The PDK used here is ASAP7 with modified .lib files: the timing, capacitance and power values were changed, while the .lef, .gds and wire RC files are unchanged. All results below are for the modified .lib, and differ from what the original PDK gives.

<file path="config.mk">
export PLATFORM = asap7
export DESIGN_NAME = rr_arbiter
export DESIGN_NICKNAME = d
export VERILOG_FILES = /design/src/rtl/rr_arbiter_pkg.sv /design/src/rtl/rr_arbiter_pick.sv /design/src/rtl/rr_arbiter.sv
export SDC_FILE = /design/constraint.sdc
export NUM_CORES = 1
export LEC_CHECK = 0
export ABC_AREA = 1
export BUFFER_PORTS_ARGS = -buffer_cell BUFx2_ASAP7_75t_R
export CORE_MARGIN = 1
export CORE_UTILIZATION = 59
export CORNER = WC
export CTS_CLUSTER_DIAMETER = 50
export CTS_CLUSTER_SIZE = 20
export DETAILED_ROUTE_END_ITERATION = 8
export GPL_TIMING_DRIVEN = 0
export PLACE_DENSITY = 0.83
export SETUP_SLACK_MARGIN = 40.0
export SLEW_MARGIN = 20
export SYNTH_ARGS = -nofsm -noshare
export SYNTH_HDL_FRONTEND = slang
export SYNTH_SLANG_ARGS = --single-unit
export WC_NLDM_LIB_FILES = /design/modified/asap7sc7p5t_AO_RVT_SS_nldm_211120.lib /design/modified/asap7sc7p5t_INVBUF_RVT_SS_nldm_220122.lib /design/modified/asap7sc7p5t_OA_RVT_SS_nldm_211120.lib /design/modified/asap7sc7p5t_SIMPLE_RVT_SS_nldm_211120.lib /design/modified/asap7sc7p5t_SEQ_RVT_SS_nldm_220123.lib
</file>
<file path="constraint.sdc">
# times in ps, capacitances in fF
create_clock -name clk -period 1510 [get_ports clk]
set_clock_uncertainty 5 [all_clocks]
set_input_delay 75.5 -clock clk [delete_from_list [all_inputs] [get_ports clk]]
set_output_delay 75.5 -clock clk [all_outputs]
set_load 0.5 [all_outputs]
</file>
<file path="src/rtl/rr_arbiter_pkg.sv">
// Shared types and the rotating-priority search used by the round-robin arbiter.
package rr_arbiter_pkg;

   typedef enum logic {
      IDLE  = 1'b0,
      GRANT = 1'b1
   } state_t;

   localparam int N_MAX     = 8;
   localparam int N_DEFAULT = 3;
   localparam int IDX_W     = $clog2(N_DEFAULT);

   typedef struct packed {
      logic       found;
      logic [2:0] idx;
   } pick_t;

   // Scanning from the top down lets the lowest rotated offset win without a break.
   function automatic pick_t next_pending(input logic [N_MAX-1:0] req,
                                          input logic [2:0]       start,
                                          input int               n);
      pick_t res;
      int    k;
      res = '0;
      for (int i = N_MAX - 1; i >= 0; i--) begin
         if (i < n) begin
            k = (int'(start) + i) % n;
            if (req[k]) begin
               res.found = 1'b1;
               res.idx   = 3'(k);
            end
         end
      end
      return res;
   endfunction

endpackage

</file>
<file path="src/rtl/rr_arbiter_pick.sv">
// Combinational rotating-priority picker: first set request at or after ptr, wrapping modulo N.
module rr_pick
   import rr_arbiter_pkg::*;
#(
   parameter int N  = 3,
   parameter int IW = $clog2(N)
) (
   input  logic [N-1:0]  req,
   input  logic [IW-1:0] ptr,
   output logic [IW-1:0] idx,
   output logic          found
);

   pick_t res;

   always_comb begin
      res   = next_pending(N_MAX'(req), 3'(ptr), N);
      idx   = IW'(res.idx);
      found = res.found;
   end

endmodule

</file>
<file path="src/rtl/rr_arbiter.sv">
// Round-robin arbiter for one shared registered stage; grants are registered and one-hot.
// Optional grant-length preemption is compiled in with RR_ARBITER_PREEMPT_EN.
module rr_arbiter
   import rr_arbiter_pkg::*;
#(
   parameter int N        = 3,
   parameter int HOLD_MAX = 8
) (
   input  logic                 clk,
   input  logic                 rst_n,
   input  logic [N-1:0]         req,
   output logic [N-1:0]         gnt,
   output logic [$clog2(N)-1:0] gnt_id,
   output logic                 busy
);

   localparam int          IW  = $clog2(N);
   localparam logic [N-1:0] ONE = N'(1);

   if (N < 2 || N > N_MAX || HOLD_MAX < 2) begin : g_param_check
      $error("rr_arbiter: N must be 2..8 and HOLD_MAX at least 2");
   end

   state_t        state_q, state_d;
   logic [N-1:0]  gnt_q, gnt_d;
   logic [IW-1:0] gnt_id_q, gnt_id_d;
   logic [IW-1:0] ptr_q, ptr_d;
   logic          busy_q, busy_d;

   logic [N-1:0]  pick_req;
   logic [IW-1:0] pick_idx;
   logic          pick_found;
   logic          owner_req;
   logic          take;

`ifdef RR_ARBITER_PREEMPT_EN
   localparam int CNT_W = $clog2(HOLD_MAX);
   logic [CNT_W-1:0] cnt_q, cnt_d;
`endif

   // While granted the owner is masked out, so found means "someone else is waiting".
   // ptr always equals owner+1 in GRANT, so one picker serves both arbitration points.
   assign pick_req  = (state_q == GRANT) ? (req & ~gnt_q) : req;
   assign owner_req = |(req & gnt_q);

   rr_pick #(
      .N  (N),
      .IW (IW)
   ) u_pick (
      .req   (pick_req),
      .ptr   (ptr_q),
      .idx   (pick_idx),
      .found (pick_found)
   );

   always_comb begin
      state_d  = state_q;
      gnt_d    = gnt_q;
      gnt_id_d = gnt_id_q;
      ptr_d    = ptr_q;
      busy_d   = busy_q;
      take     = 1'b0;
`ifdef RR_ARBITER_PREEMPT_EN
      cnt_d    = cnt_q;
`endif
      case (state_q)
         IDLE: begin
            take = pick_found;
         end
         GRANT: begin
            if (!owner_req) begin
               if (pick_found) begin
                  take = 1'b1;
               end else begin
                  state_d = IDLE;
                  gnt_d   = '0;
                  busy_d  = 1'b0;
               end
`ifdef RR_ARBITER_PREEMPT_EN
            end else if (cnt_q == CNT_W'(HOLD_MAX - 1)) begin
               take = pick_found;
            end else begin
               cnt_d = cnt_q + 1'b1;
`endif
            end
         end
         default: state_d = IDLE;
      endcase

      if (take) begin
         state_d  = GRANT;
         gnt_d    = ONE << pick_idx;
         gnt_id_d = pick_idx;
         busy_d   = 1'b1;
         ptr_d    = IW'((int'(pick_idx) + 1) % N);
`ifdef RR_ARBITER_PREEMPT_EN
         cnt_d    = '0;
`endif
      end
   end

   always_ff @(posedge clk or negedge rst_n) begin
      if (!rst_n) begin
         state_q  <= IDLE;
         gnt_q    <= '0;
         gnt_id_q <= '0;
         ptr_q    <= '0;
         busy_q   <= 1'b0;
`ifdef RR_ARBITER_PREEMPT_EN
         cnt_q    <= '0;
`endif
      end else begin
         state_q  <= state_d;
         gnt_q    <= gnt_d;
         gnt_id_q <= gnt_id_d;
         ptr_q    <= ptr_d;
         busy_q   <= busy_d;
`ifdef RR_ARBITER_PREEMPT_EN
         cnt_q    <= cnt_d;
`endif
      end
   end

   assign gnt    = gnt_q;
   assign gnt_id = gnt_id_q;
   assign busy   = busy_q;

endmodule

</file>
<file path="asap7_excerpts/config.mk">
# Some lines of asap7/config.mk
# A value set with ?= is a default, which the design's own settings replace.
export DONT_USE_CELLS          = *x1p*_ASAP7* *xp*_ASAP7*
export DONT_USE_CELLS          += SDF* ICG*
export IO_PLACER_H             ?= M4
export IO_PLACER_V             ?= M5
export MIN_ROUTING_LAYER       ?= M2
export MIN_CLK_ROUTING_LAYER   ?= M4
export MAX_ROUTING_LAYER       ?= M7
</file>
<file path="asap7_excerpts/tech.lef">
# Some lines of asap7/lef/asap7_tech_1x_201209.lef
LAYER M1
  TYPE ROUTING ;
  DIRECTION VERTICAL ;
  PITCH 0.036 ;
  WIDTH 0.018 ;
END M1
LAYER M2
  TYPE ROUTING ;
  DIRECTION HORIZONTAL ;
  WIDTH 0.018 ;
  PITCH 0.045 0.036 ;
END M2
LAYER M3
  TYPE ROUTING ;
  DIRECTION VERTICAL ;
  PITCH 0.036 ;
  WIDTH 0.018 ;
END M3
LAYER M4
  TYPE ROUTING ;
  DIRECTION HORIZONTAL ;
  PITCH 0.048 ;
  WIDTH 0.024 ;
END M4
LAYER M5
  TYPE ROUTING ;
  DIRECTION VERTICAL ;
  PITCH 0.048 ;
  WIDTH 0.024 ;
END M5
LAYER M6
  TYPE ROUTING ;
  DIRECTION HORIZONTAL ;
  PITCH 0.064 ;
  WIDTH 0.032 ;
END M6
LAYER M7
  TYPE ROUTING ;
  DIRECTION VERTICAL ;
  PITCH 0.064 ;
  WIDTH 0.032 ;
  TYPE ROUTING ;
  DIRECTION VERTICAL ;
END M7
# Some lines of asap7/lef/asap7sc7p5t_28_R_1x_220121a.lef
SITE asap7sc7p5t
  CLASS CORE ;
  SIZE 0.054 BY 0.270 ;
END asap7sc7p5t
</file>
<file path="asap7_excerpts/setRC.tcl">
# Some lines of asap7/setRC.tcl
# kohm/um and fF/um, for estimates until the routed wires are extracted.
set_layer_rc -layer M2 -resistance 4.62311E-02 -capacitance 1.84542E-01
set_layer_rc -layer M3 -resistance 3.63251E-02 -capacitance 1.53955E-01
set_layer_rc -layer M4 -resistance 2.03083E-02 -capacitance 1.89434E-01
set_layer_rc -layer M5 -resistance 1.93005E-02 -capacitance 1.71593E-01
set_layer_rc -layer M6 -resistance 1.18619E-02 -capacitance 1.76146E-01
set_layer_rc -layer M7 -resistance 1.25311E-02 -capacitance 1.47030E-01
set_wire_rc -signal -resistance 3.23151E-02 -capacitance 1.73323E-01
set_wire_rc -clock -resistance 5.13971E-02 -capacitance 1.44549E-01
</file>
<file path="asap7_excerpts/modified/cells.lib">
/* modified .lib (not the original values) */
/* An excerpt, not the whole library; the values are the modified ones that the flow read. Cells:
   for some kinds of gate, the type with the most instances after synthesis (run 1). Some cells of
   the worst setup path after synthesis (run 1) are included. Delay tables are given for some arcs
   of that path, cut to the rows and columns near its slews and loads. Where several tables fit an
   arc's edges, the slowest sets its delay; tables that set no delay on this path are left out. The
   other tables are samples, cut to their first index points. All files have the units and
   conditions of the first. Other cells, attributes and tables are omitted. */
/* /design/modified/asap7sc7p5t_AO_RVT_SS_nldm_211120.lib (modified) */
library (asap7sc7p5t_AO_RVT_SS_nldm_211120) {
  delay_model : table_lookup;
  capacitive_load_unit (1,ff);
  leakage_power_unit : "1pW";
  time_unit : "1ps";
  voltage_unit : "1V";
  nom_voltage : 0.63;
  lu_table_template (delay_template_7x7_x1) {
    variable_1 : input_net_transition;
    variable_2 : total_output_net_capacitance;
  }
  power_lut_template (power_template_7x7_x1) {
    variable_1 : input_transition_time;
    variable_2 : total_output_net_capacitance;
  }
  cell (AOI211x1_ASAP7_75t_R) {
    area : 0.17496;
    pin (Y) {
      direction : output;
      function : "(!A1 * !B * !C) + (!A2 * !B * !C)";
      max_capacitance : 46.08;
      timing () {
        related_pin : "B";
        timing_sense : negative_unate;
        timing_type : combinational;
        when : "(!A1 * A2 * !C)";
        cell_rise (delay_template_7x7_x1) {
          index_1 ("5, 10, 20");
          index_2 ("2.88, 5.76, 11.52");
          values ( \
            "38.7166, 65.1886, 118.06", \
            "39.9258, 66.44, 119.314", \
            "42.2606, 68.7367, 121.707" \
          );
        }
      }
    }
    pin (A1) {
      direction : input;
      capacitance : 0.715087;
    }
    pin (A2) {
      direction : input;
      capacitance : 0.79229;
    }
    pin (B) {
      direction : input;
      capacitance : 0.770909;
    }
    pin (C) {
      direction : input;
      capacitance : 0.850144;
    }
  }
  cell (AOI21x1_ASAP7_75t_R) {
    area : 0.11664;
    leakage_power () {
      value : 2966.38;
    }
    pin (Y) {
      direction : output;
      function : "(!A1 * !B) + (!A2 * !B)";
      max_capacitance : 23.04;
      internal_power () {
        related_pin : "B";
        when : "(!A1 * !A2)";
        rise_power (power_template_7x7_x1) {
          index_1 ("5, 10, 20");
          index_2 ("0.36, 0.72, 1.44");
          values ( \
            "0.17858, 0.180767, 0.182894", \
            "0.175503, 0.176662, 0.179672", \
            "0.171951, 0.173093, 0.174422" \
          );
        }
      }
    }
    pin (A1) {
      direction : input;
      capacitance : 0.967683;
    }
    pin (A2) {
      direction : input;
      capacitance : 0.832231;
    }
    pin (B) {
      direction : input;
      capacitance : 1.00237;
    }
  }
}
/* /design/modified/asap7sc7p5t_INVBUF_RVT_SS_nldm_220122.lib (modified) */
library (asap7sc7p5t_INVBUF_RVT_SS_nldm_211120) {
  lu_table_template (delay_template_7x7_x1) {
    variable_1 : input_net_transition;
    variable_2 : total_output_net_capacitance;
  }
  power_lut_template (power_template_7x7_x1) {
    variable_1 : input_transition_time;
    variable_2 : total_output_net_capacitance;
  }
  cell (BUFx2_ASAP7_75t_R) {
    area : 0.0729;
    leakage_power () {
      value : 3809.52;
    }
    pin (Y) {
      direction : output;
      function : "A";
      max_capacitance : 92.16;
      timing () {
        related_pin : "A";
        timing_sense : positive_unate;
        timing_type : combinational;
        cell_rise (delay_template_7x7_x1) {
          index_1 ("5, 10");
          index_2 ("1.44, 2.88");
          values ( \
            "30.5089, 37.131", \
            "32.8803, 39.532" \
          );
        }
      }
    }
    pin (A) {
      direction : input;
      capacitance : 0.552085;
    }
  }
  cell (INVx1_ASAP7_75t_R) {
    area : 0.04374;
    leakage_power () {
      value : 1152.67;
    }
    pin (Y) {
      direction : output;
      function : "!A";
      max_capacitance : 46.08;
      internal_power () {
        related_pin : "A";
        rise_power (power_template_7x7_x1) {
          index_1 ("5, 10, 20");
          index_2 ("0.72, 1.44");
          values ( \
            "0.108343, 0.110015", \
            "0.105245, 0.107629", \
            "0.101697, 0.103345" \
          );
        }
      }
    }
    pin (A) {
      direction : input;
      capacitance : 0.688732;
    }
  }
  cell (INVx2_ASAP7_75t_R) {
    area : 0.05832;
    pin (Y) {
      direction : output;
      function : "!A";
      max_capacitance : 92.16;
      timing () {
        related_pin : "A";
        timing_sense : negative_unate;
        timing_type : combinational;
        cell_rise (delay_template_7x7_x1) {
          index_1 ("40, 80, 160");
          index_2 ("1.44, 2.88, 5.76");
          values ( \
            "21.7783, 29.6889, 41.2275", \
            "28.7705, 39.7299, 55.9776", \
            "37.6598, 52.5757, 75.1882" \
          );
        }
      }
    }
    pin (A) {
      direction : input;
      capacitance : 1.32014;
    }
  }
}
/* /design/modified/asap7sc7p5t_SIMPLE_RVT_SS_nldm_211120.lib (modified) */
library (asap7sc7p5t_SIMPLE_RVT_SS_nldm_211120) {
  lu_table_template (delay_template_7x7_x1) {
    variable_1 : input_net_transition;
    variable_2 : total_output_net_capacitance;
  }
  cell (AND2x2_ASAP7_75t_R) {
    area : 0.08748;
    leakage_power () {
      value : 4268.49;
    }
    pin (Y) {
      direction : output;
      function : "(A * B)";
      max_capacitance : 92.16;
      timing () {
        related_pin : "A";
        timing_sense : positive_unate;
        timing_type : combinational;
        cell_fall (delay_template_7x7_x1) {
          index_1 ("40, 80");
          index_2 ("1.44, 2.88, 5.76");
          values ( \
            "39.7727, 44.2225, 51.79", \
            "51.1738, 55.8443, 63.5713" \
          );
        }
      }
    }
    pin (A) {
      direction : input;
      capacitance : 0.416171;
    }
    pin (B) {
      direction : input;
      capacitance : 0.456061;
    }
  }
  cell (NAND2x1_ASAP7_75t_R) {
    area : 0.08748;
    leakage_power () {
      value : 1366.67;
    }
    pin (Y) {
      direction : output;
      function : "(!A) + (!B)";
      max_capacitance : 46.08;
      timing () {
        related_pin : "A";
        timing_sense : negative_unate;
        timing_type : combinational;
        cell_rise (delay_template_7x7_x1) {
          index_1 ("5, 10, 20");
          index_2 ("0.72, 1.44");
          values ( \
            "20.5308, 27.0409", \
            "22.786, 29.3519", \
            "27.6382, 34.1643" \
          );
        }
      }
    }
    pin (A) {
      direction : input;
      capacitance : 0.971144;
    }
    pin (B) {
      direction : input;
      capacitance : 0.970666;
    }
  }
  cell (NOR2x1_ASAP7_75t_R) {
    area : 0.08748;
    leakage_power () {
      value : 1880.02;
    }
    pin (Y) {
      direction : output;
      function : "(!A * !B)";
      max_capacitance : 46.08;
      timing () {
        related_pin : "B";
        timing_sense : negative_unate;
        timing_type : combinational;
        cell_fall (delay_template_7x7_x1) {
          index_1 ("10, 20, 40, 80");
          index_2 ("2.88, 5.76");
          values ( \
            "23.8833, 38.5895", \
            "27.7287, 42.5361", \
            "35.6262, 50.4482", \
            "48.6935, 66.5705" \
          );
        }
      }
    }
    pin (A) {
      direction : input;
      capacitance : 0.902597;
    }
    pin (B) {
      direction : input;
      capacitance : 0.917428;
    }
  }
  cell (TIEHIx1_ASAP7_75t_R) {
    area : 0.04374;
    leakage_power () {
      value : 2.69716;
    }
    pin (H) {
      direction : output;
      function : "1";
    }
  }
  cell (XNOR2x1_ASAP7_75t_R) {
    area : 0.17496;
    leakage_power () {
      value : 9837.94;
    }
    pin (Y) {
      direction : output;
      function : "(A * B) + (!A * !B)";
      max_capacitance : 46.08;
      timing () {
        related_pin : "A";
        timing_sense : positive_unate;
        timing_type : combinational;
        when : "B";
        cell_rise (delay_template_7x7_x1) {
          index_1 ("5, 10");
          index_2 ("0.72, 1.44");
          values ( \
            "33.9999, 38.0966", \
            "35.7282, 39.7298" \
          );
        }
      }
    }
    pin (A) {
      direction : input;
      capacitance : 1.3931;
    }
    pin (B) {
      direction : input;
      capacitance : 1.40192;
    }
  }
}
/* /design/modified/asap7sc7p5t_SEQ_RVT_SS_nldm_220123.lib (modified) */
library (asap7sc7p5t_SEQ_RVT_SS_nldm_220123) {
  lu_table_template (delay_template_7x7) {
    variable_1 : input_net_transition;
    variable_2 : total_output_net_capacitance;
  }
  power_lut_template (passive_power_template_7x1) {
    variable_1 : input_transition_time;
  }
  cell (DFFASRHQNx1_ASAP7_75t_R) {
    area : 0.37908;
    leakage_power () {
      value : 11772.9;
    }
    pin (QN) {
      direction : output;
      function : "IQN";
      max_capacitance : 46.08;
      timing () {
        related_pin : "CLK";
        timing_sense : non_unate;
        timing_type : rising_edge;
        cell_fall (delay_template_7x7) {
          index_1 ("5, 10, 20");
          index_2 ("1.44, 2.88, 5.76");
          values ( \
            "138.136, 159.997, 191.644", \
            "140.989, 162.855, 194.48", \
            "146.654, 168.527, 200.166" \
          );
        }
      }
    }
    pin (CLK) {
      direction : input;
      capacitance : 0.407943;
      internal_power () {
        when : "(!D * !RESETN * !SETN * !QN)";
        rise_power (passive_power_template_7x1) {
          index_1 ("5, 10");
          values ( \
            "0.265335, 0.26337" \
          );
        }
      }
    }
    pin (D) {
      direction : input;
      capacitance : 0.496142;
    }
    pin (RESETN) {
      direction : input;
      capacitance : 0.661783;
    }
    pin (SETN) {
      direction : input;
      capacitance : 0.964825;
    }
    ff (IQN,IQNN) {
      clear : "!SETN";
      clocked_on : "CLK";
      next_state : "!D";
      preset : "!RESETN";
    }
  }
}
</file>
Results with the modified .lib:
# == Use of the excerpt's cells after synthesis (run 1) ==
# synth_cells_by_type
lib_cell,n,total_area_um2
INVx1,12,0.525
AOI21x1,9,1.050
DFFASRHQNx1,8,3.033
AND2x2,6,0.525
NOR2x1,5,0.437
INVx2,5,0.292
NAND2x1,3,0.262
AOI211x1,2,0.350
XNOR2x1,1,0.175
BUFx2,1,0.073
TIEHIx1,1,0.044
other types (10),21,2.683
total,74,9.448

# == Worst setup path after synthesis (run 1), arc by arc ==
# No wires, ideal clock.
# synth_launch
kind,reg-to-reg
launch_clk_at_ps,0.0
# synth_path_arcs
lib_cell,arc,edge_in_out,input_slew_ps,load_fF,cell_delay_ps
DFFASRHQNx1,CLK to QN,rise to fall,0.0,5.36,184.4
INVx2,A to Y,fall to rise,128.2,0.92,29.3
NOR2x1,B to Y,rise to fall,38.9,3.53,38.6
AND2x2,A to Y,fall to fall,73.8,0.77,47.2
AOI211x1,B to Y,fall to rise,13.7,4.13,52.3
AOI21x1,A1 to Y,rise to fall,102.2,5.25,59.7
NOR3x1,A to Y,fall to rise,71.5,1.85,37.6
NOR2x2,B to Y,rise to fall,54.2,1.95,26.7
INVx3,A to Y,fall to rise,25.6,0.50,12.5
# synth_capture
arrival_ps,488.4
required_time_ps,1452.8
slack_ps,964.4

Results with the modified .lib:
==> flow_summary.rst, run 1 <==
.. list-table::
   :header-rows: 1

   * - Metric
     - Value
   * - Sequential power share
     - 26.6%
   * - Most common cell in the netlist
     - INVx1
   * - Maximum VDD drop
     - 0.00114 V
   * - Fin. max-slew vios
     - 0
   * - Run status
     - complete, no violations
   * - Buffer levels on the longest clock path
     - 2
   * - Inserted Clock Buffers
     - 3
   * - Initial Util
     - 63.4%
   * - Clock Power Share
     - approximately 6.5%
   * - Number of distinct library cell variants in the gate-level netlist after synthesis
     - 21
   * - Internal power
     - 0.0252 mW
   * - Syn Inst Count
     - 74
   * - Top cells by instance count after synthesis
     - INVx1 (12), AOI21x1 (9), DFFASRHQNx1 (8), AND2x2 (6)
   * - Pre-Repair DR Iteration Count
     - 2
   * - RD Place Congestion
     - around 0.48
   * - Worst Setup Start Kind
     - register
   * - Crit. End Element
     - register
   * - Number of storage elements in the synthesis netlist
     - 8
   * - Combinational share of power
     - 66.9%
   * - Routed len/inst
     - 1.11 um
   * - Critical path class
     - register to register
   * - Final antenna diode count
     - 0
   * - Total of endpoints with negative setup slack in the final report
     - 0
   * - Clock Sinks
     - 8
   * - Floorplan core area
     - ~15 sq um
   * - H-tree lvl count
     - 1
   * - CTS-repair resized insts
     - 0
   * - Die area
     - 36.0 sq um
   * - Total routing resource utilization after global routing
     - 5.57%
   * - Nets@finish
     - 102
   * - Post-layout min period
     - 583 ps
   * - HPWL reported at the end of detailed placement
     - 121 um
   * - Post-synthesis area per instance
     - 0.128 sq um
   * - Fraction of power spent switching nets
     - 44.8%
   * - Final Hold Vio Count
     - 0
   * - # IOs
     - 11
   * - Row Count
     - 14
   * - Clock transition at path regs
     - 30 ps
   * - 1st-iter DRT viols
     - 13
   * - Total power
     - around 0.046 mW
   * - Share of the clock period used by the worst path
     - slightly below 40%
   * - Total DRC errors in the routed layout
     - 0
   * - DRT Wirelength
     - 136 um
   * - Clock latency on the worst-skew pair
     - 69 ps
   * - Buffers added on ports
     - 10
   * - Most area-hungry cell type in the Yosys netlist
     - DFFASRHQNx1
   * - Max Cap Violations
     - 0
   * - Critical path data required time
     - about 1500 ps
   * - Share of the synthesized area in the top cell type
     - 32.1%
   * - Antenna Nets Post-Route
     - 0
   * - Slew Limit Headroom
     - 49.0%
   * - Vias post-DR
     - between 600 and 700
   * - Data arrival at the endpoint of the critical path
     - 607 ps
   * - Die Wd
     - around 6.0 um
   * - Largest net degree at the start of global routing
     - 9
   * - Most frequently used flop master after synthesis
     - DFFASRHQNx1
   * - Switching power of the nets
     - 0.0207 mW
   * - Wire length of the first global-routing pass
     - ~250 um
   * - Proportion of synthesized chip area in sequential cells
     - 32.1%
   * - Via count normalized by instance count
     - 5.15
   * - Combined area of all synthesized cells
     - 9.45 sq um
   * - Root cell of the clock tree
     - BUFx2
   * - Total power per unit cell area
     - 3980 nW/um^2
   * - Maximum clock rate
     - 1.71 GHz
   * - CP max FO
     - 7
   * - HP Class
     - input port to async pin
   * - Setup TNS
     - 0 ps
   * - RSZ-0062 raised after global routing
     - false
   * - Async S/R FF share, synth
     - 100%
   * - Clock tree from TritonCTS
     - built
   * - Layout Area Growth over Synthesis
     - 22.7%
   * - YS warnings
     - 1
   * - Fraction of final layout cells sized beyond drive strength 1
     - between 40% and 50%
   * - Vias in the first global route
     - 642
   * - Die Ht
     - 6.00 um
   * - Fill count
     - 87
   * - Transition time of the tightest slew-check pin
     - 163 ps
   * - Standby leakage power
     - ~210 nW
   * - Total grt overflow
     - 0
   * - Synth top area cells
     - DFFASRHQNx1 (32%), AOI21x1 (11%), AND2x2 (5.6%)
final timing paths:
| kind | to | from | slack (ps) | cells after the start |
|---|---|---|---|---|
| worst max-delay path | gnt[0] | ptr_q[0] | 927 | 8 |
| worst min-delay path | busy | rst_n | 7 | 2 |
| worst max register to register | gnt[0] | ptr_q[0] | 927 | 8 |
| worst min register to register | gnt_id[1] | gnt_id[1] | 140 | 3 |
| max in group asynchronous | gnt_id[0] | rst_n | 1461 | 2 |
| min in group clk | gnt_id[1] | req[2] | 89 | 6 |
timing repair:
action	in CTS	in global routing
hold buffers	1	0
endpoints found under the hold margin	8	0
setup buffers	0	0
setup endpoints to repair	0	0
final cells by class:
type	instances	area, sq um	area share (%)
plain buffers	1	0.0729	0.629
clock buffers	3	0.219	1.89
inverters	20	1.05	9.06
multi-input cells	44	5.25	45.3
flip-flops and latches	8	3.03	26.2
well taps	28	0.816	7.04
tie cells	8	0.350	3.02
repair buffers	11	0.802	6.92
layout by cell type, fill, tap and decap left out:
master / instances
BUFx2: 15
INVx1: 12
AOI21x1: 9
DFFASRHQNx1: 8
TIEHIx1: 8
AND2x2: 6
INVx2: 5
NOR2x1: 5
NAND2x1: 3
AOI22x1: 3
AND2x4: 3
AO21x2: 3
INVx3: 2
NOR2x2: 2
AOI211x1: 2
AND3x1: 2
AO31x2: 2
AO21x1: 2
INVx4: 1
XNOR2x1: 1
NOR3x1: 1
state kept, by name (all words and copies together), names as in the netlist:
signal / count
busy: 1
gnt_id: 2
ptr_q: 1
state_q: 1
gnt: 3
through the flow:
| stage | util, % | hold slack [ps] | setup WS [ps] | cell area (sq um) | std cells |
|---|---|---|---|---|---|
| floorplan | - | 27.0 | 964 | 9.75 | 81 |
| global placement | 75.8 | 62.2 | 935 | 11.3 | 119 |
| detailed placement | 75.8 | 62.8 | 931 | 11.3 | 119 |
| CTS | 77.8 | 7.50 | 929 | 11.6 | 123 |
| global route | 77.8 | 4.57 | 904 | 11.6 | 123 |
| finish | 77.8 | 7.13 | 927 | 11.6 | 123 |
metal layers:
metal  vias to the layer above  GRT usage, %  wire [um]
M1                         263             -          -
M4                           9          2.17          7
M2                         342          11.3         51
M7                           -             0          0
M3                          19          11.9         71
M5                           0          1.61          6
M6                           0             0          0
cells by family (layout without fill, tap and decap cells):
group	count (synthesis)	after routing	synth area share [%]
other	1	8	0.463
and+or+nand+nor	22	22	24.2
xor gates and xnor gates	1	1	1.85
buffers and inverters	21	35	11.9
AOI/OAI and AO/OA	21	21	29.5
DFF	8	8	32.1
power groups by stage:
stage	Clock [mW]	Sequential, mW	Combinational (mW)
after global routing	0.00320	0.0124	0.0327
after CTS	0.00298	0.0123	0.0310
final	0.00298	0.0123	0.0309
after detailed placement	0	0.0124	0.0309
after global placement	0	0.0124	0.0305
after floorplan	0	0.0122	0.0270
worst max-delay path, stage by stage, from the launching register on:
cell and delay [ps]:
DFFASRHQNx1 206, INVx2 31, NOR2x1 43, AND2x2 51, AOI211x1 56, AOI21x1 67
NOR3x1 40, NOR2x2 28, INVx3 13
(Power assumes the default switching activity.)
==> inputs of run 2 (changes only) <==
ABC_AREA = 0   (was 1)
CORE_AREA = 1 1 5.1 5.3   (was unset)
CORE_MARGIN = unset   (was 1)
CORE_UTILIZATION = unset   (was 59)
DIE_AREA = 0 0 6.1 6.3   (was unset)
PLACE_DENSITY = 0.7   (was 0.83)
clock period = 580 ps   (was 1510 ps; I/O delays follow)
Results with the modified .lib:
==> run 2 against run 1 <==
  * Cell count down 6.5%
  * Via count down 1.7%
  * Critical path depth down 2
  * Synthesized cell count down 23%
  * Power up 91%
  * Design area down 11%
  * Hold slack better by 17 ps
  * Global-route usage down 0.19 points
  * Clock power rose to 2.6 times the previous value
==> flow_summary.rst, run 2 <==
.. list-table::
   :header-rows: 1

   * - Metric
     - Value
   * - Run status
     - complete, no violations
   * - Crit. End Element
     - register
   * - Vias post-DR
     - 622 (-1.7%)
   * - Maximum VDD drop
     - 0.00208 V (+83%)
   * - Async S/R FF share, synth
     - 100% (unchanged)
   * - Critical path data required time
     - 603 ps (-930 ps)
   * - 1st-iter DRT viols
     - 30 (+17)
   * - Post-synthesis area per instance
     - 0.134 sq um (+4.6%)
   * - Proportion of synthesized chip area in sequential cells
     - 39.8% (+7.7 points)
   * - Clock tree from TritonCTS
     - built
   * - HP Class
     - input port to async pin
   * - Final antenna diode count
     - 0 (unchanged)
   * - Row Count
     - 15 (+1)
   * - Largest net degree at the start of global routing
     - 10 (+1)
   * - Total grt overflow
     - 0 (unchanged)
   * - Most area-hungry cell type in the Yosys netlist
     - DFFASRHQNx1
   * - Fraction of final layout cells sized beyond drive strength 1
     - 42.4% (+1.3 points)
   * - Layout Area Growth over Synthesis
     - 35.6%
   * - # IOs
     - 11 (unchanged)
   * - Antenna Nets Post-Route
     - 0 (unchanged)
   * - Critical path buffer and inverter count
     - 2 (unchanged)
   * - Die Ht
     - 6.30 um (+5.0%)
   * - Routed len/inst
     - 1.39 um (+26%)
   * - Most frequently used flop master after synthesis
     - DFFASRHQNx1
   * - Total DRC errors in the routed layout
     - 0 (unchanged)
   * - Sequential power share
     - 34.6% (+8.0 points)
   * - Most frequent cells in the layout
     - BUFx2 (22), INVx1 (10), DFFASRHQNx1 (8), TIEHIx1 (8), OA21x2 (7)
   * - Final Hold Vio Count
     - 0 (unchanged)
   * - Combined area of all synthesized cells
     - 7.61 sq um (-19%)
   * - Clock Power Share
     - 8.9% (+2.4 points)
   * - YS warnings
     - 1 (unchanged)
   * - Synth top area cells
     - DFFASRHQNx1 (40%), OA21x2 (9.4%), INVx1 (5.7%)
   * - Pre-Repair DR Iteration Count
     - 3 (+1)
   * - Worst Setup Start Kind
     - register
   * - Switching power of the nets
     - 0.0323 mW (+56%)
   * - Number of flip-flops under the largest register name
     - 3 (unchanged)
   * - Number of placed instances with taps included
     - 104 (-13%)
   * - Root cell of the clock tree
     - BUFx2
   * - Most common cell after layout, fill and taps aside
     - BUFx2
   * - DRT Wirelength
     - 160 um (+18%)
   * - Combinational share of power
     - 56.5% (-10 points)
   * - Top cells by instance count after synthesis
     - INVx1 (10), DFFASRHQNx1 (8), OA21x2 (7), AO21x1 (4)
   * - Fraction of power spent switching nets
     - 36.7% (-8.1 points)
   * - Slowest cell on the critical path
     - DFFASRHQNx1
   * - Initial Util
     - 46.4% (-17 points)
   * - Clock transition at path regs
     - 29 ps (about the same)
   * - Post-route setup slack
     - 1.42 ps (-925 ps)
   * - CP max FO
     - 7 (unchanged)
   * - Most common cell in the netlist
     - INVx1
   * - Max Cap Violations
     - 0 (unchanged)
   * - Standby leakage power
     - 214 nW (+0.84%)
   * - RD Place Congestion
     - 0.486 (+0.96%)
   * - Maximum clock rate
     - 1.73 GHz (+0.80%)
   * - Syn Inst Count
     - 57 (-23%)
   * - Share of the synthesized area in the top cell type
     - 39.8% (+7.7 points)
   * - Number of distinct library cell variants in the gate-level netlist after synthesis
     - 22 (+4.8%)
   * - Nets@finish
     - 92 (-9.8%)
   * - Data arrival at the endpoint of the critical path
     - 601 ps (-5 ps)
   * - Post-layout min period
     - 579 ps (-4.65 ps)
   * - Fin. max-slew vios
     - 0 (unchanged)
   * - Clock latency on the worst-skew pair
     - 71 ps (about the same)
   * - Share of the clock period used by the worst path
     - 99.8% (+61 points)
   * - Die area
     - 38.4 sq um (+6.7%)
   * - Total routing resource utilization after global routing
     - 5.38% (-0.19 points)
   * - Buffers added on ports
     - 10 (unchanged)
   * - Number of storage elements in the synthesis netlist
     - 8 (unchanged)
   * - Critical path class
     - register to register
   * - Via count normalized by instance count
     - 5.41 (+5.1%)
   * - H-tree lvl count
     - 1 (unchanged)
   * - Internal power
     - 0.0555 mW (+120%)
   * - CP cell instances
     - BUFx6f > OA21x2 > OR3x1 > BUFx6f > OAI21x1 > OA21x2
   * - Total of endpoints with negative setup slack in the final report
     - 0 (unchanged)
   * - Vias in the first global route
     - 597 (-7.0%)
   * - Clock Sinks
     - 8 (unchanged)
   * - Final std cells w/o fill
     - 115 (-6.5%)
   * - Inserted Clock Buffers
     - 3 (unchanged)
   * - Transition time of the tightest slew-check pin
     - 138 ps (-25.0 ps)
   * - Die Wd
     - 6.10 um (+1.6%)
   * - Floorplan core area
     - 16.4 sq um (+10%)
   * - Total power per unit cell area
     - 8520 nW/um^2 (+110%)
   * - Maximum single-stage delay on the critical path
     - 169 ps (-37 ps)
   * - Slew Limit Headroom
     - 56.9% (+7.8 points)
   * - WHS
     - 23.7 ps (+16.6 ps)
   * - Minimum setup slack after placement
     - -25.5 ps (-957 ps)
   * - Cell family contributing the most delay on the critical path
     - compound AO/OA/AOI/OAI gates
   * - Total power
     - 0.0880 mW (+91%)
   * - Buffer levels on the longest clock path
     - 2 (unchanged)
   * - Wire length of the first global-routing pass
     - 259 um (+2.4%)
   * - Final Core Density
     - 62.9% (-15 points)
   * - RSZ-0062 raised after global routing
     - true
   * - HPWL reported at the end of detailed placement
     - 113 um (-7.1%)
[run 2: power groups by stage]
stage	clock network (mW)	registers (mW)	logic [mW]
2_1_floorplan	0	0.0306	0.0375
3_3_place_gp	0	0.0311	0.0456
3_5_place_dp	0	0.0313	0.0459
4_1_cts	0.00794	0.0304	0.0485
5_1_grt	0.00845	0.0309	0.0523
6_report	0.00782	0.0305	0.0497
[run 2: final cells by class]
cell class	count	area, sq um
fillers	94	6.08
multi-input cells	34	3.65
flip-flops and latches	8	3.03
repair buffers	18	1.31
well taps	30	0.875
plain buffers	4	0.452
inverters	10	0.437
tie cells	8	0.350
clock buffers	3	0.219
[run 2: final timing paths]
kind	start	to	slack [ps]	cells past startpoint
worst min-delay path	rst_n	gnt[0]	24	4
worst max-delay path	state_q	ptr_q[0]	1	6
worst min register to register	gnt_id[1]	gnt_id[1]	137	2
max in group asynchronous	rst_n	gnt[2]	512	4
worst max register to register	state_q	ptr_q[0]	1	6
min in group clk	req[2]	gnt[2]	45	3
[run 2: tightest hold or removal path, stage by stage]
cell and delay [ps]:
BUFx2 25, BUFx2 32, BUFx2 31, BUFx2 53
[run 2: cells by family after synthesis]
| family | share of synthesized area [%] |
|---|---|
| buffers and inverters | 11.7 |
| AO/OA/AOI/OAI | 33.7 |
| flip-flops | 39.8 |
| other | 0.575 |
| AND/OR/NAND/NOR | 14.2 |
[run 2: per-layer routing]
layer | GRT usage [%] | routed length [um]
M3 | 10.5 | 81
M5 | 2.72 | 5
M2 | 11.9 | 58
M4 | 1.15 | 14
M7 | 0 | 0
M6 | 0 | 0
[run 2: timing repair]
action / in CTS / in global routing
setup buffers: 3 / 2
resized for setup: 0 / 0
endpoints found under the hold margin: 8 / 0
pin swaps: 4 / 2
endpoints found under the setup margin: 7 / 7
hold buffers: 3 / 0
[run 2: stage by stage]
stage               setup TNS [ps]  cell area [sq um]
floorplan                    -3.30               7.92
global placement             -37.1               9.52
detailed placement           -34.8               9.52
CTS                          -3.35               10.2
global route                 -12.8               10.3
finish                           0               10.3
==> inputs of run 3 (changes only) <==
MAX_ROUTING_LAYER = M5   (was unset)
clock period = 534 ps   (was 580 ps; I/O delays follow)
Results with the modified .lib:
==> run 3 against run 2 <==
  * Hold slack worse by 6.1 ps
  * Clock power is 9.1% higher
  * Fmax hardly changed
  * Worst setup slack worse by 46 ps
  * Sequential share of layout area is 0.29 points lower
  * Via count stayed put
  * The run now ends with setup timing unresolved
  * Utilization is 0.62 points higher
  * Design area is 0.99% higher
  * Largest power group unchanged
  * Sequential power is 7.9% higher
  * Power is 9.4% higher
==> flow_summary.rst, run 3 (synthesis gave the netlist of run 2 again) <==
.. list-table::
   :header-rows: 1

   * - Metric
     - Value
   * - Transition time of the tightest slew-check pin
     - 134 ps (-3.77 ps)
   * - Clock Power Share
     - 8.9% (about the same)
   * - Fraction of final layout cells sized beyond drive strength 1
     - 43.0% (+0.67 points)
   * - Inserted Clock Buffers
     - 3 (unchanged)
   * - HP Class
     - input port to async pin
   * - Total of endpoints with negative setup slack in the final report
     - 7 (+7)
   * - Slowest cell on the critical path
     - DFFASRHQNx1
   * - Data arrival at the endpoint of the critical path
     - 607 ps (+6 ps)
   * - Maximum clock rate
     - 1.73 GHz (about the same)
   * - HPWL reported at the end of detailed placement
     - 105 um (-6.9%)
   * - Post-layout min period
     - 579 ps (+0.248 ps)
   * - Internal power
     - 0.0615 mW (+11%)
   * - Number of placed instances with taps included
     - 104 (unchanged)
   * - Final Core Density
     - 63.6% (+0.62 points)
   * - Most frequent cells in the layout
     - BUFx2 (21), INVx1 (10), DFFASRHQNx1 (8), TIEHIx1 (8), OA21x2 (7)
   * - Largest net degree at the start of global routing
     - 10 (unchanged)
   * - CP max FO
     - 8 (+1)
   * - Final antenna diode count
     - 0 (unchanged)
   * - # IOs
     - 11 (unchanged)
   * - Switching power of the nets
     - 0.0346 mW (+7.3%)
   * - Critical path class
     - register to register
   * - Die Wd
     - 6.10 um (unchanged)
   * - Buffer levels on the longest clock path
     - 2 (unchanged)
   * - Die area
     - 38.4 sq um (unchanged)
   * - Run status
     - finished, violations left
   * - Buffers added on ports
     - 10 (unchanged)
   * - Antenna Nets Post-Route
     - 0 (unchanged)
   * - Initial Util
     - 46.4% (unchanged)
   * - Via count normalized by instance count
     - 5.36 (-0.86%)
   * - Violations in the final reports
     - setup timing
   * - Most common cell after layout, fill and taps aside
     - BUFx2
   * - Max Cap Violations
     - 0 (unchanged)
   * - Row Count
     - 15 (unchanged)
   * - Worst Setup Start Kind
     - register
   * - Floorplan core area
     - 16.4 sq um (unchanged)
   * - M3 routing resource usage after global routing
     - 8.46% (-2.0 points)
   * - Die Ht
     - 6.30 um (unchanged)
   * - Root cell of the clock tree
     - BUFx2
   * - Maximum VDD drop
     - 0.00230 V (+10%)
   * - Post-route setup slack
     - -44.8 ps (-46.2 ps)
   * - Final std cells w/o fill
     - 116 (+0.87%)
   * - Fin. max-slew vios
     - 0 (unchanged)
   * - Final Hold Vio Count
     - 0 (unchanged)
   * - 1st-iter DRT viols
     - 25 (-17%)
   * - Slew Limit Headroom
     - 58.0% (+1.2 points)
   * - Total routing resource utilization after global routing
     - 6.28% (+0.90 points)
   * - M2 routing resource usage after global routing
     - 11.1% (-0.82 points)
   * - Most prevalent standard cell on the critical path
     - BUFx6f
   * - Sequential power share
     - 34.2% (-0.4 points)
   * - Pre-Repair DR Iteration Count
     - 2 (-1)
   * - Fraction of power spent switching nets
     - 36.0% (-0.73 points)
   * - Cell family contributing the most delay on the critical path
     - flip-flops
   * - Number of flip-flops under the largest register name
     - 3 (unchanged)
   * - Clock latency on the worst-skew pair
     - 70 ps (about the same)
   * - Fill count
     - 106 (+13%)
   * - Standby leakage power
     - 218 nW (+1.9%)
   * - Wire length of the first global-routing pass
     - 229 um (-12%)
   * - Clock transition at path regs
     - 30 ps (about the same)
   * - Clock tree from TritonCTS
     - built
   * - Routed len/inst
     - 1.25 um (-10%)
   * - Global-route track usage on M4
     - 1.49% (+0.34 points)
   * - WHS
     - 17.5 ps (-6.14 ps)
   * - Layout Area Growth over Synthesis
     - 37.0%
   * - Vias post-DR
     - 622 (unchanged)
   * - Vias in the first global route
     - 533 (-11%)
   * - Clock Sinks
     - 8 (unchanged)
   * - Most heavily used metal layer in global routing
     - M2
   * - Total power per unit cell area
     - 9240 nW/um^2 (+8.4%)
   * - Critical path data required time
     - 562 ps (-40 ps)
   * - Crit. End Element
     - register
   * - RD Place Congestion
     - 0.532 (+9.5%)
   * - DRT Wirelength
     - 145 um (-9.4%)
   * - Share of the clock period used by the worst path
     - 108% (+8.6 points)
   * - Combinational share of power
     - 57.0% (+0.5 points)
   * - Total power
     - 0.0963 mW (+9.4%)
   * - Total DRC errors in the routed layout
     - 0 (unchanged)
   * - Critical path buffer and inverter count
     - 3 (+1)
   * - CP cell instances
     - BUFx6f > OA21x2 > OR3x1 > BUFx6f > OAI21x1 > BUFx3 > AO21x1
   * - Total grt overflow
     - 0 (unchanged)
   * - Maximum single-stage delay on the critical path
     - 169 ps (about the same)
   * - H-tree lvl count
     - 1 (unchanged)
   * - RSZ-0062 raised after global routing
     - true
   * - Nets@finish
     - 93 (+1.1%)
## run 3: cell types whose count changed in the layout (fill, tap and decap cells not counted), sizes merged
cell and delta:
BUF +1
## run 3: path summary, 6_finish.rpt
| kind | depth (start not counted) | slack, ps | to | from |
|---|---|---|---|---|
| min in group clk | 3 | 41 | gnt[2] | req[2] |
| worst min register to register | 2 | 138 | gnt_id[1] | gnt_id[1] |
| worst min-delay path | 4 | 18 | state_q | rst_n |
| worst max register to register | 7 | -45 | gnt_id[1] | state_q |
| max in group asynchronous | 4 | 471 | gnt[1] | rst_n |
| worst max-delay path | 7 | -45 | gnt_id[1] | state_q |
## run 3: what timing repair did
action	in CTS	in global routing
hold endpoints to repair	8	0
gates resized for setup	0	1
endpoints found under the setup margin	8	8
gates cloned	0	0
setup buffers	3	3
hold buffers	3	0
pin swaps	4	2
## run 3: final cells by class
cell class / instances / area [sq um] / area share [%]
plain buffers: 4 / 0.452 / 4.34
multi-input cells: 34 / 3.65 / 35.0
well taps: 30 / 0.875 / 8.39
inverters: 10 / 0.437 / 4.20
tie cells: 8 / 0.350 / 3.36
flip-flops and latches: 8 / 3.03 / 29.1
clock buffers: 3 / 0.219 / 2.10
repair buffers: 19 / 1.41 / 13.6
## run 3: power groups by stage
stage                     Clock, mW  Combinational (mW)  Sequential (mW)
after CTS                   0.00862              0.0524           0.0330
after global placement            0              0.0495           0.0338
after global routing        0.00899              0.0578           0.0334
final                       0.00853              0.0549           0.0329
after detailed placement          0              0.0497           0.0339
after floorplan                   0              0.0407           0.0333
## run 3: worst reg2reg max path, stage by stage, from the launching register on
cell and delay (ps):
DFFASRHQNx1 169, BUFx6f 57, OA21x2 61, OR3x1 79
BUFx6f 49, OAI21x1 36, BUFx3 56, AO21x1 29
## run 3: stage by stage
stage	setup slack, ps	cell area [sq um]	setup TNS (ps)
2_1_floorplan	-49.3	7.92	-163
3_3_place_gp	-70.7	9.52	-296
3_5_place_dp	-69.0	9.52	-275
4_1_cts	-46.1	10.2	-164
5_1_grt	-58.6	10.4	-305
6_report	-44.8	10.4	-234
## run 3: metal layers
layer / wire, um / share of wire (%)
M4: 22 / 15
M3: 66 / 46
M6: 0 / 0
M7: 0 / 0
M5: 6 / 4.1
M2: 50 / 34
